==> config.mk <==
export PLATFORM = asap7
export DESIGN_NAME = bb_adc_readout
export DESIGN_NICKNAME = d
export VERILOG_FILES = /design/src/rtl/bb_adc_pkg.sv /design/src/rtl/bb_cycle_timer.sv /design/src/rtl/bb_adc_readout.sv
export SDC_FILE = /design/constraint.sdc
export NUM_CORES = 1
export LEC_CHECK = 0
export CAP_MARGIN = 20
export CORE_MARGIN = 0.75
export CORE_UTILIZATION = 45
export CORNER = TC
export DETAILED_ROUTE_END_ITERATION = 6
export DONT_BUFFER_PORTS = 1
export PLACE_DENSITY_LB_ADDON = 0.15
export SYNTH_ARGS = -nofsm -noshare
export SYNTH_HDL_FRONTEND = slang
export SYNTH_HIERARCHICAL = 1
export SYNTH_MINIMUM_KEEP_SIZE = 0
export SYNTH_SLANG_ARGS = --single-unit
==> constraint.sdc <==
# times in ps, capacitances in fF
create_clock -name CLK -period 500 [get_ports CLK]
set_input_delay 0 -clock CLK [delete_from_list [all_inputs] [get_ports CLK]]
set_output_delay 0 -clock CLK [all_outputs]
set_load 5 [all_outputs]
==> src/rtl/bb_adc_pkg.sv <==
// Shared definitions for the BB ADC readout path: state encodings, the
// default data width and the accumulator width rule.
package bb_adc_pkg;

  localparam int DW_DEFAULT = 12;

  localparam logic [1:0] ST_IDLE    = 2'd0;
  localparam logic [1:0] ST_REQ     = 2'd1;
  localparam logic [1:0] ST_RELEASE = 2'd2;
  localparam logic [1:0] ST_GAP     = 2'd3;

  typedef enum logic [1:0] {
    S_IDLE    = ST_IDLE,
    S_REQ     = ST_REQ,
    S_RELEASE = ST_RELEASE,
    S_GAP     = ST_GAP
  } readout_state_t;

  // Up to 8 samples of DW bits each: three extra bits hold 8*(2^DW-1).
  function automatic int acc_width(input int dw);
    return dw + 3;
  endfunction

endpackage

==> src/rtl/bb_cycle_timer.sv <==
// CE-qualified up-counter with synchronous clear and a terminal-count
// compare against a caller-supplied value.
module bb_cycle_timer
  import bb_adc_pkg::*;
#(
  parameter int TW = 8
) (
  input  logic          clk,
  input  logic          rst_n,
  input  logic          ce,
  input  logic          clr,
  input  logic          inc,
  input  logic [TW-1:0] term,
  output logic          tc
);

  logic [TW-1:0] count;

  // Count register: clear wins over increment; frozen when ce is low.
  always_ff @(posedge clk or negedge rst_n) begin
    if (!rst_n) begin
      count <= '0;
    end else if (ce) begin
      if (clr) begin
        count <= '0;
      end else if (inc) begin
        count <= count + TW'(1);
      end
    end
  end

  assign tc = (count == term);

endmodule

==> src/rtl/bb_adc_readout.sv <==
// Requests NSAMP+1 conversions from the BB ADC controller, sums the
// captured words and presents the sum with VALID; flags a stalled
// controller with a sticky TIMEOUT.
//
// state   | meaning
// --------+---------------------------------------------------------
// IDLE    | waiting for START with DATAREADY low
// REQ     | STROBE/READBB high, waiting for DATAREADY (timed)
// RELEASE | sample captured, waiting for DATAREADY to drop
// GAP     | idle spacing before the next sample request
module bb_adc_readout
  import bb_adc_pkg::*;
#(
  parameter int DW  = DW_DEFAULT,
  parameter int TMO = 255,
  parameter int GAP = 2
) (
  input  logic          CLK,
  input  logic          RST_N,
  input  logic          CE,
  input  logic          START,
  input  logic [2:0]    NSAMP,
  input  logic          DATAREADY,
  input  logic [DW-1:0] ADC_DOUT,
  output logic          STROBE,
  output logic          READBB,
  output logic [DW+2:0] RESULT,
  output logic          VALID,
  output logic          BUSY,
  output logic          TIMEOUT
);

  localparam int AW = acc_width(DW);
  localparam int TW = $clog2(((TMO > GAP) ? TMO : GAP) + 1);

  readout_state_t state, state_nx;
  logic [AW-1:0]  acc, acc_nx;
  logic [2:0]     remaining, remaining_nx;
  logic           strobe_nx;
  logic [AW-1:0]  result_nx;
  logic           valid_nx, busy_nx, timeout_nx;
  logic           timer_clr, timer_inc, timer_tc;
  logic [TW-1:0]  timer_term;

  // One timer serves both the request timeout and the inter-sample gap.
  assign timer_term = (state == S_GAP) ? TW'(GAP - 1) : TW'(TMO - 1);

  bb_cycle_timer #(.TW(TW)) u_timer (
    .clk   (CLK),
    .rst_n (RST_N),
    .ce    (CE),
    .clr   (timer_clr),
    .inc   (timer_inc),
    .term  (timer_term),
    .tc    (timer_tc)
  );

  // State and output registers; everything holds while CE is low.
  always_ff @(posedge CLK or negedge RST_N) begin
    if (!RST_N) begin
      state     <= S_IDLE;
      acc       <= '0;
      remaining <= '0;
      STROBE    <= 1'b0;
      READBB    <= 1'b0;
      RESULT    <= '0;
      VALID     <= 1'b0;
      BUSY      <= 1'b0;
      TIMEOUT   <= 1'b0;
    end else if (CE) begin
      state     <= state_nx;
      acc       <= acc_nx;
      remaining <= remaining_nx;
      STROBE    <= strobe_nx;
      READBB    <= strobe_nx;
      RESULT    <= result_nx;
      VALID     <= valid_nx;
      BUSY      <= busy_nx;
      TIMEOUT   <= timeout_nx;
    end
  end

  // Next-state and next-output logic; capture takes priority over timeout.
  always_comb begin
    state_nx     = state;
    acc_nx       = acc;
    remaining_nx = remaining;
    strobe_nx    = STROBE;
    result_nx    = RESULT;
    valid_nx     = VALID;
    busy_nx      = BUSY;
    timeout_nx   = TIMEOUT;
    timer_clr    = 1'b0;
    timer_inc    = 1'b0;

    case (state)
      S_IDLE: begin
        if (START && !DATAREADY) begin
          state_nx     = S_REQ;
          strobe_nx    = 1'b1;
          busy_nx      = 1'b1;
          valid_nx     = 1'b0;
          timeout_nx   = 1'b0;
          acc_nx       = '0;
          remaining_nx = NSAMP;
          timer_clr    = 1'b1;
        end
      end

      S_REQ: begin
        if (DATAREADY) begin
          acc_nx    = acc + AW'(ADC_DOUT);
          strobe_nx = 1'b0;
          state_nx  = S_RELEASE;
        end else if (timer_tc) begin
          strobe_nx  = 1'b0;
          timeout_nx = 1'b1;
          busy_nx    = 1'b0;
          state_nx   = S_IDLE;
        end else begin
          timer_inc = 1'b1;
        end
      end

      S_RELEASE: begin
        if (!DATAREADY) begin
          if (remaining == 3'd0) begin
            result_nx = acc;
            valid_nx  = 1'b1;
            busy_nx   = 1'b0;
            state_nx  = S_IDLE;
          end else begin
            remaining_nx = remaining - 3'd1;
            timer_clr    = 1'b1;
            state_nx     = S_GAP;
          end
        end
      end

      S_GAP: begin
        if (timer_tc) begin
          strobe_nx = 1'b1;
          timer_clr = 1'b1;
          state_nx  = S_REQ;
        end else begin
          timer_inc = 1'b1;
        end
      end

      default: state_nx = S_IDLE;
    endcase
  end

endmodule

==> flow_summary.yaml, run 1 <==
critical_path:
  crit_top_cell: "XOR2x2"
  crit_fanout: 7
  path_cells: "NOR2x1, INVx1, XOR2x2, AND4x1, AND5x1, AO32x1, OAI21x1, OR4x1, XOR2x2, AND2x2"
  worstSetupPathType: "flop to flop"
  slowest_stage: "DFFASRHQNx1"
  critPathArrivalTime_ps: 484
  cp_data_required_time_ps: 551
  cp-end-kind: "flop"
  max_stage_delay_ps: 73
  startpoint_type: "flop"
  rr_worst_depth: 10
synthesis:
  postSynth.asyncResetShare_pct: 100
  syn_avg_cell_area_sq_um: 0.132
  syn_area_sq_um: 50.1
  synthFlopType: "DFFASRHQNx1"
  synth.distinct_cells: 41
  netlist_instances: 380
  ys_seq_elements: 47
  synth_seq_area_share_pct: 35.6
  ys_warn_count: 33
power:
  power.switching_mw: 0.307
  p_int_mw: 0.411
  seqPwrFrac_pct: 32.4
  irDropWorstVdd_mv: 3.97
  pwr-share-clk_pct: 8.4
  powerDensity_nw_per_um2: 12400
  p_leak_nw: 39.5
  p_comb_share_pct: 59.2
  switching_share_pct: 42.8
  p_total_mw: 0.718
sta:
  finalClockSkew_ps: 7.02
  period_needed_ps: 433
  slew_headroom_pct: 31.6
  period_share_pct: 86.7
  rsz0062_at_grt: "false"
  setup_viol: 0
  worst_pin_slew_ps: 219
  finalMaxSlewViolations: 0
  hold_viol: 0
  final.setup.tns_ps: 0
  max_clock_freq_mhz: 2310
floorplan:
  pin_count: 40
  rows: 38
  dieArea_sq_um: 145
  die_h_um: 12.0
  initial_core_util_pct: 46.4
  core_area_sq_um: 108
  fp.dieW_um: 12.0
global_routing:
  grt_max_degree: 41
  grtUsageTotal_pct: 8.54
  grt_pass1_vias: 3534
  grt-ovfl-total: 0
  grt_first_pass_wirelength_um: 1640
clocking:
  cts-buffers-inserted: 5
  clk_pin_slew_ps: 48
  htreeDepth: 2
  cts_resized: 0
  cts.path.max_buffers: 2
  cts_tree: "done"
  clk-insertion-delay-late_ps: 61
  numClockSinks: 47
  clockRootBuffer: "BUFx2"
detailed_routing:
  ant_nets: 0
  dr_total_vias: 3647
  routedWlPerCell_um: 1.76
  drt-total-wl_um: 969
  firstDrtPassIters: 4
  drcViolationCount: 0
  viasPerCell: 6.62
  drt_iter0_drc: 81
place:
  io_buffers: 0
  finalWeightedCongestion: 0.567
  post-dp-hpwl_um: 682
job:
  drv_cap: 0
outcome:
  outcome: "completed"
final_layout:
  final_nets: 495
  drive_above_1_share_pct: 36.6
  antenna_cells: 0
  area.growth.synth_to_final_pct: 15.5
worst_hold_path:
  min_path_cells: 4
  min_path_type: "primary input to flop"
## sequential cells by signal, summed over array words and instances, names as in the netlist
signal,flops
READBB,1
TIMEOUT,1
state,2
VALID,1
remaining,3
acc,15
BUSY,1
u_timer/count,8
RESULT,15
## power groups by stage
stage / registers [mW] / logic (mW) / clock network (mW)
floorplan: 0.231 / 0.376 / 0
global placement: 0.237 / 0.395 / 0
detailed placement: 0.238 / 0.397 / 0
CTS: 0.234 / 0.425 / 0.0617
global route: 0.237 / 0.447 / 0.0651
finish: 0.233 / 0.425 / 0.0604
## metrics by stage
| stage | setup slack, ps | util (%) | instances | cell area [sq um] | hold WS (ps) |
|---|---|---|---|---|---|
| 6_report | 66.7 | 53.5 | 551 | 57.8 | 3.58 |
| 3_5_place_dp | 72.4 | 49.1 | 487 | 53.0 | -20.2 |
| 3_3_place_gp | 76.6 | 49.1 | 487 | 53.0 | -20.3 |
| 2_1_floorplan | 34.1 | - | 425 | 52.1 | -21.2 |
| 4_1_cts | 66.2 | 53.5 | 550 | 57.8 | 0.591 |
| 5_1_grt | 51.8 | 53.5 | 551 | 57.8 | 0.282 |
## worst paths after layout
kind | startpoint | endpoint | slack, ps
max | state[1] | u_timer/count[5] | 67
min | CE | u_timer/count[0] | 4
max reg2reg | state[1] | u_timer/count[5] | 67
min reg2reg | acc[1] | acc[1] | 59
max in group asynchronous | RST_N | BUSY | 411
min in group asynchronous | RST_N | acc[12] | 10
## layout by cell type, fill, tap and decap left out, drive strengths merged, types with 2 or more instances in the layout
| cell | n |
|---|---|
| OAI21 | 10 |
| OR3 | 13 |
| AND3 | 27 |
| AND4 | 8 |
| OA211 | 6 |
| AO221 | 3 |
| AOI211 | 3 |
| OR2 | 12 |
| DFFASRHQN | 47 |
| NAND2 | 34 |
| AO211 | 2 |
| MAJ | 2 |
| AND2 | 22 |
| INV | 54 |
| NAND3 | 2 |
| XOR2 | 13 |
| TIEHI | 47 |
| OR4 | 10 |
| BUF | 64 |
| AND5 | 2 |
| XNOR2 | 13 |
| OA21 | 25 |
| NOR2 | 9 |
| AO22 | 7 |
| AO32 | 10 |
| AO21 | 25 |
## cell families after synthesis
kind of cell,count (synthesis),share of synthesized area (%)
flops,47,35.6
other cells,2,0.175
compound gates,94,21.2
simple gates,140,25.9
xor+xnor,26,8.41
fa+ha+maj,3,0.932
buf+inv,68,7.80
## cell usage after synthesis, drive strengths merged (6+ instances only)
library cell / count / share of area [%]
XOR2: 13 / 4.2
AND3: 27 / 4.7
OR2: 12 / 2.1
OR4: 10 / 2.0
AO22: 7 / 1.9
OA211: 6 / 1.4
OAI21: 10 / 2.3
INV: 52 / 4.9
NAND2: 34 / 5.9
OA21: 25 / 5.1
XNOR2: 13 / 4.3
AO32: 10 / 2.3
AO21: 25 / 4.5
AND4: 8 / 1.6
AND2: 22 / 4.2
BUF: 16 / 2.9
NOR2: 9 / 1.6
OR3: 13 / 2.3
DFFASRHQN: 47 / 36
## worst max-delay path: cells and delay by family, from the launching register on
kind | cells | cell delay (ps)
xor gates and xnor gates | 2 | 83
AOI/OAI and AO/OA | 2 | 64
buffers and inverters | 1 | 35
DFF | 1 | 73
and+or+nand+nor | 5 | 167
## area by class of cell
class	count	area, sq um
sequential	47	17.8
timing repair buffer	58	4.26
inverter	52	2.46
clock inverter	2	0.175
tie	47	2.06
tap	76	2.22
fill	628	50.2
multi-input combinational	263	28.3
clock buffer	6	0.569
## what timing repair did
item	CTS	global route
hold endpoints to repair	82	1
hold buffers	55	1
setup buffers	0	0
## per-layer routing
layer | share of wire (%) | wire, um | vias up | track usage (%)
M1 | - | - | 1433 | -
M2 | 37 | 360 | 2005 | 18.5
M3 | 51 | 497 | 169 | 17.9
M4 | 7.3 | 71 | 40 | 2.20
M5 | 4.0 | 39 | 0 | 2.98
M6 | 0 | 0 | 0 | 0
M7 | 0 | 0 | - | 0
(Power assumes the default switching activity.)
==> run 2, diff against run 1 <==
--- a/config.mk
+++ b/config.mk
@@ -6,8 +6,11 @@
 export NUM_CORES = 1
 export LEC_CHECK = 0
 export CAP_MARGIN = 20
+export CELL_PAD_IN_SITES_DETAIL_PLACEMENT = 2
+export CELL_PAD_IN_SITES_GLOBAL_PLACEMENT = 2
+export CORE_ASPECT_RATIO = 0.7
 export CORE_MARGIN = 0.75
-export CORE_UTILIZATION = 45
+export CORE_UTILIZATION = 42
 export CORNER = TC
 export DETAILED_ROUTE_END_ITERATION = 6
 export DONT_BUFFER_PORTS = 1
==> run 2 against run 1 <==
Hold slack worse by 6.8 ps; sequential power about the same; critical path type unchanged; worst setup slack worse by 5.4 ps; the flow now finishes with violations (hold timing); clock power up 15%; highest routed layer unchanged; critical endpoint unchanged; non-clock buffer count down 19; sequential share of layout area up 0.84 points; register-to-register slack worse by 5 ps; via count up 2.2%; routed wire length up 19%; global-route usage up 0.91 points; die area up 6.6%.
==> flow_summary.yaml, run 2 (synthesis results as in run 1) <==
outcome:
  outcome: "complete, but fails checks"
  violations: "hold timing"
job:
  drv_cap: 0
place:
  post-dp-hpwl_um: 836
  finalWeightedCongestion: 0.565
  io_buffers: 0
detailed_routing:
  firstDrtPassIters: 4
  dr_total_vias: 3729
  viasPerCell: 7.14
  ant_nets: 0
  drcViolationCount: 0
  routedWlPerCell_um: 2.21
  drt_iter0_drc: 87
  drt-total-wl_um: 1160
critical_path:
  r2r_start: "state[0]"
  crit_fanout: 7
  rr_worst_depth: 10
  worst-r2r-setup-slack_ps: 61
  worstSetupPathType: "flop to flop"
  critPathArrivalTime_ps: 486
  cp-end-kind: "flop"
  cp_data_required_time_ps: 548
  worstReg2RegEnd: "u_timer/count[5]"
  startpoint_type: "flop"
clocking:
  clockRootBuffer: "BUFx4"
  ctsHoldBuffers: 37
  htreeDepth: 2
  numClockSinks: 47
  cts.path.max_buffers: 2
  cts-buffers-inserted: 5
  post-cts-setup-buffers: 0
  clk_pin_slew_ps: 30
  cts_tree: "done"
  clk-insertion-delay-late_ps: 60
  cts_resized: 0
final_layout:
  final_cell_mix: "47 x DFFASRHQNx1, 47 x TIEHIx1, 42 x INVx1"
  final_nets: 476
  area.growth.synth_to_final_pct: 12.4
  largestRegisters: "RESULT (15), acc (15), u_timer/count (8)"
  drive_above_1_share_pct: 34.0
  antenna_cells: 0
sta:
  period_share_pct: 87.7
  max_clock_freq_mhz: 2280
  worst_pin_slew_ps: 223
  finalMaxSlewViolations: 0
  period_needed_ps: 439
  hold_viol: 16
  final.setup.tns_ps: 0
  setup_viol: 0
  fin_hold_ws_ps: -3.22
  slew_headroom_pct: 30.3
  rsz0062_at_grt: "false"
  finalClockSkew_ps: 3.98
global_routing:
  grtUsageTotal_pct: 9.45
  grt-ovfl-total: 0
  grt_pass1_vias: 3682
  grt_max_degree: 48
  grt_first_pass_wirelength_um: 1840
power:
  p_leak_nw: 38.1
  p_total_mw: 0.734
  powerDensity_nw_per_um2: 13000
  irDropWorstVdd_mv: 2.13
floorplan:
  pin_count: 40
  die_h_um: 10.6
  dieArea_sq_um: 155
  initial_core_util_pct: 43.2
  fp.dieW_um: 14.6
  rows: 33
  core_area_sq_um: 116
worst_hold_path:
  min_path_type: "primary input to async pin"
-- run 2: worst max path at each step --
stage | endpoint | cells past startpoint | start
final | u_timer/count[5] | 10 | state[0]
after global placement | u_timer/count[5] | 10 | state[1]
after CTS | u_timer/count[5] | 10 | state[0]
after detailed placement | u_timer/count[5] | 10 | state[0]
after global routing | u_timer/count[5] | 10 | state[1]
after floorplan | u_timer/count[5] | 13 | state[0]
-- run 2: routing by layer --
layer / vias up / global-route usage (%) / wire length, um
M1: 1393 / - / -
M7: - / 0 / 0
M6: 0 / 0 / 0
M4: 30 / 2.51 / 76
M3: 161 / 18.6 / 552
M5: 0 / 2.30 / 34
M2: 2145 / 22.7 / 492
-- run 2: per-stage QoR --
| stage | instances | area [sq um] | utilization [%] | setup WS, ps | hold WS (ps) |
|---|---|---|---|---|---|
| floorplan | 425 | 52.1 | - | 34.1 | -21.2 |
| global placement | 477 | 52.7 | 45.5 | 75.3 | -20.0 |
| detailed placement | 477 | 52.7 | 45.5 | 65.0 | -20.4 |
| CTS | 522 | 56.3 | 48.5 | 62.0 | 0.0453 |
| global route | 522 | 56.3 | 48.5 | 49.0 | 0.368 |
| finish | 522 | 56.3 | 48.5 | 61.3 | -3.22 |
-- run 2: power breakdown --
part           internal [mW]  total (mW)  switching, mW  leakage, nW
logic                  0.206       0.429          0.223         28.9
registers              0.181       0.235         0.0536         8.05
clock network         0.0287      0.0696         0.0409         1.11
total                  0.416       0.734          0.318         38.1
-- run 2: layout make-up --
type | count | area (sq um)
repair buffers | 39 | 2.87
well taps | 66 | 1.92
tie cells | 47 | 2.06
flip-flops and latches | 47 | 17.8
multi-input cells | 263 | 28.3
clock inverters | 2 | 0.175
inverters | 52 | 2.46
clock buffers | 6 | 0.714
fillers | 791 | 59.7
-- run 2: worst max-delay path, cell delays in order, from the launching register on --
cell         delay (ps)
DFFASRHQNx1          68
NOR2x1               23
INVx1                38
XOR2x2               46
AND4x1               30
AND5x1               43
AO32x1               40
OAI21x1              26
OR4x1                53
XOR2x2               38
AND2x2               19
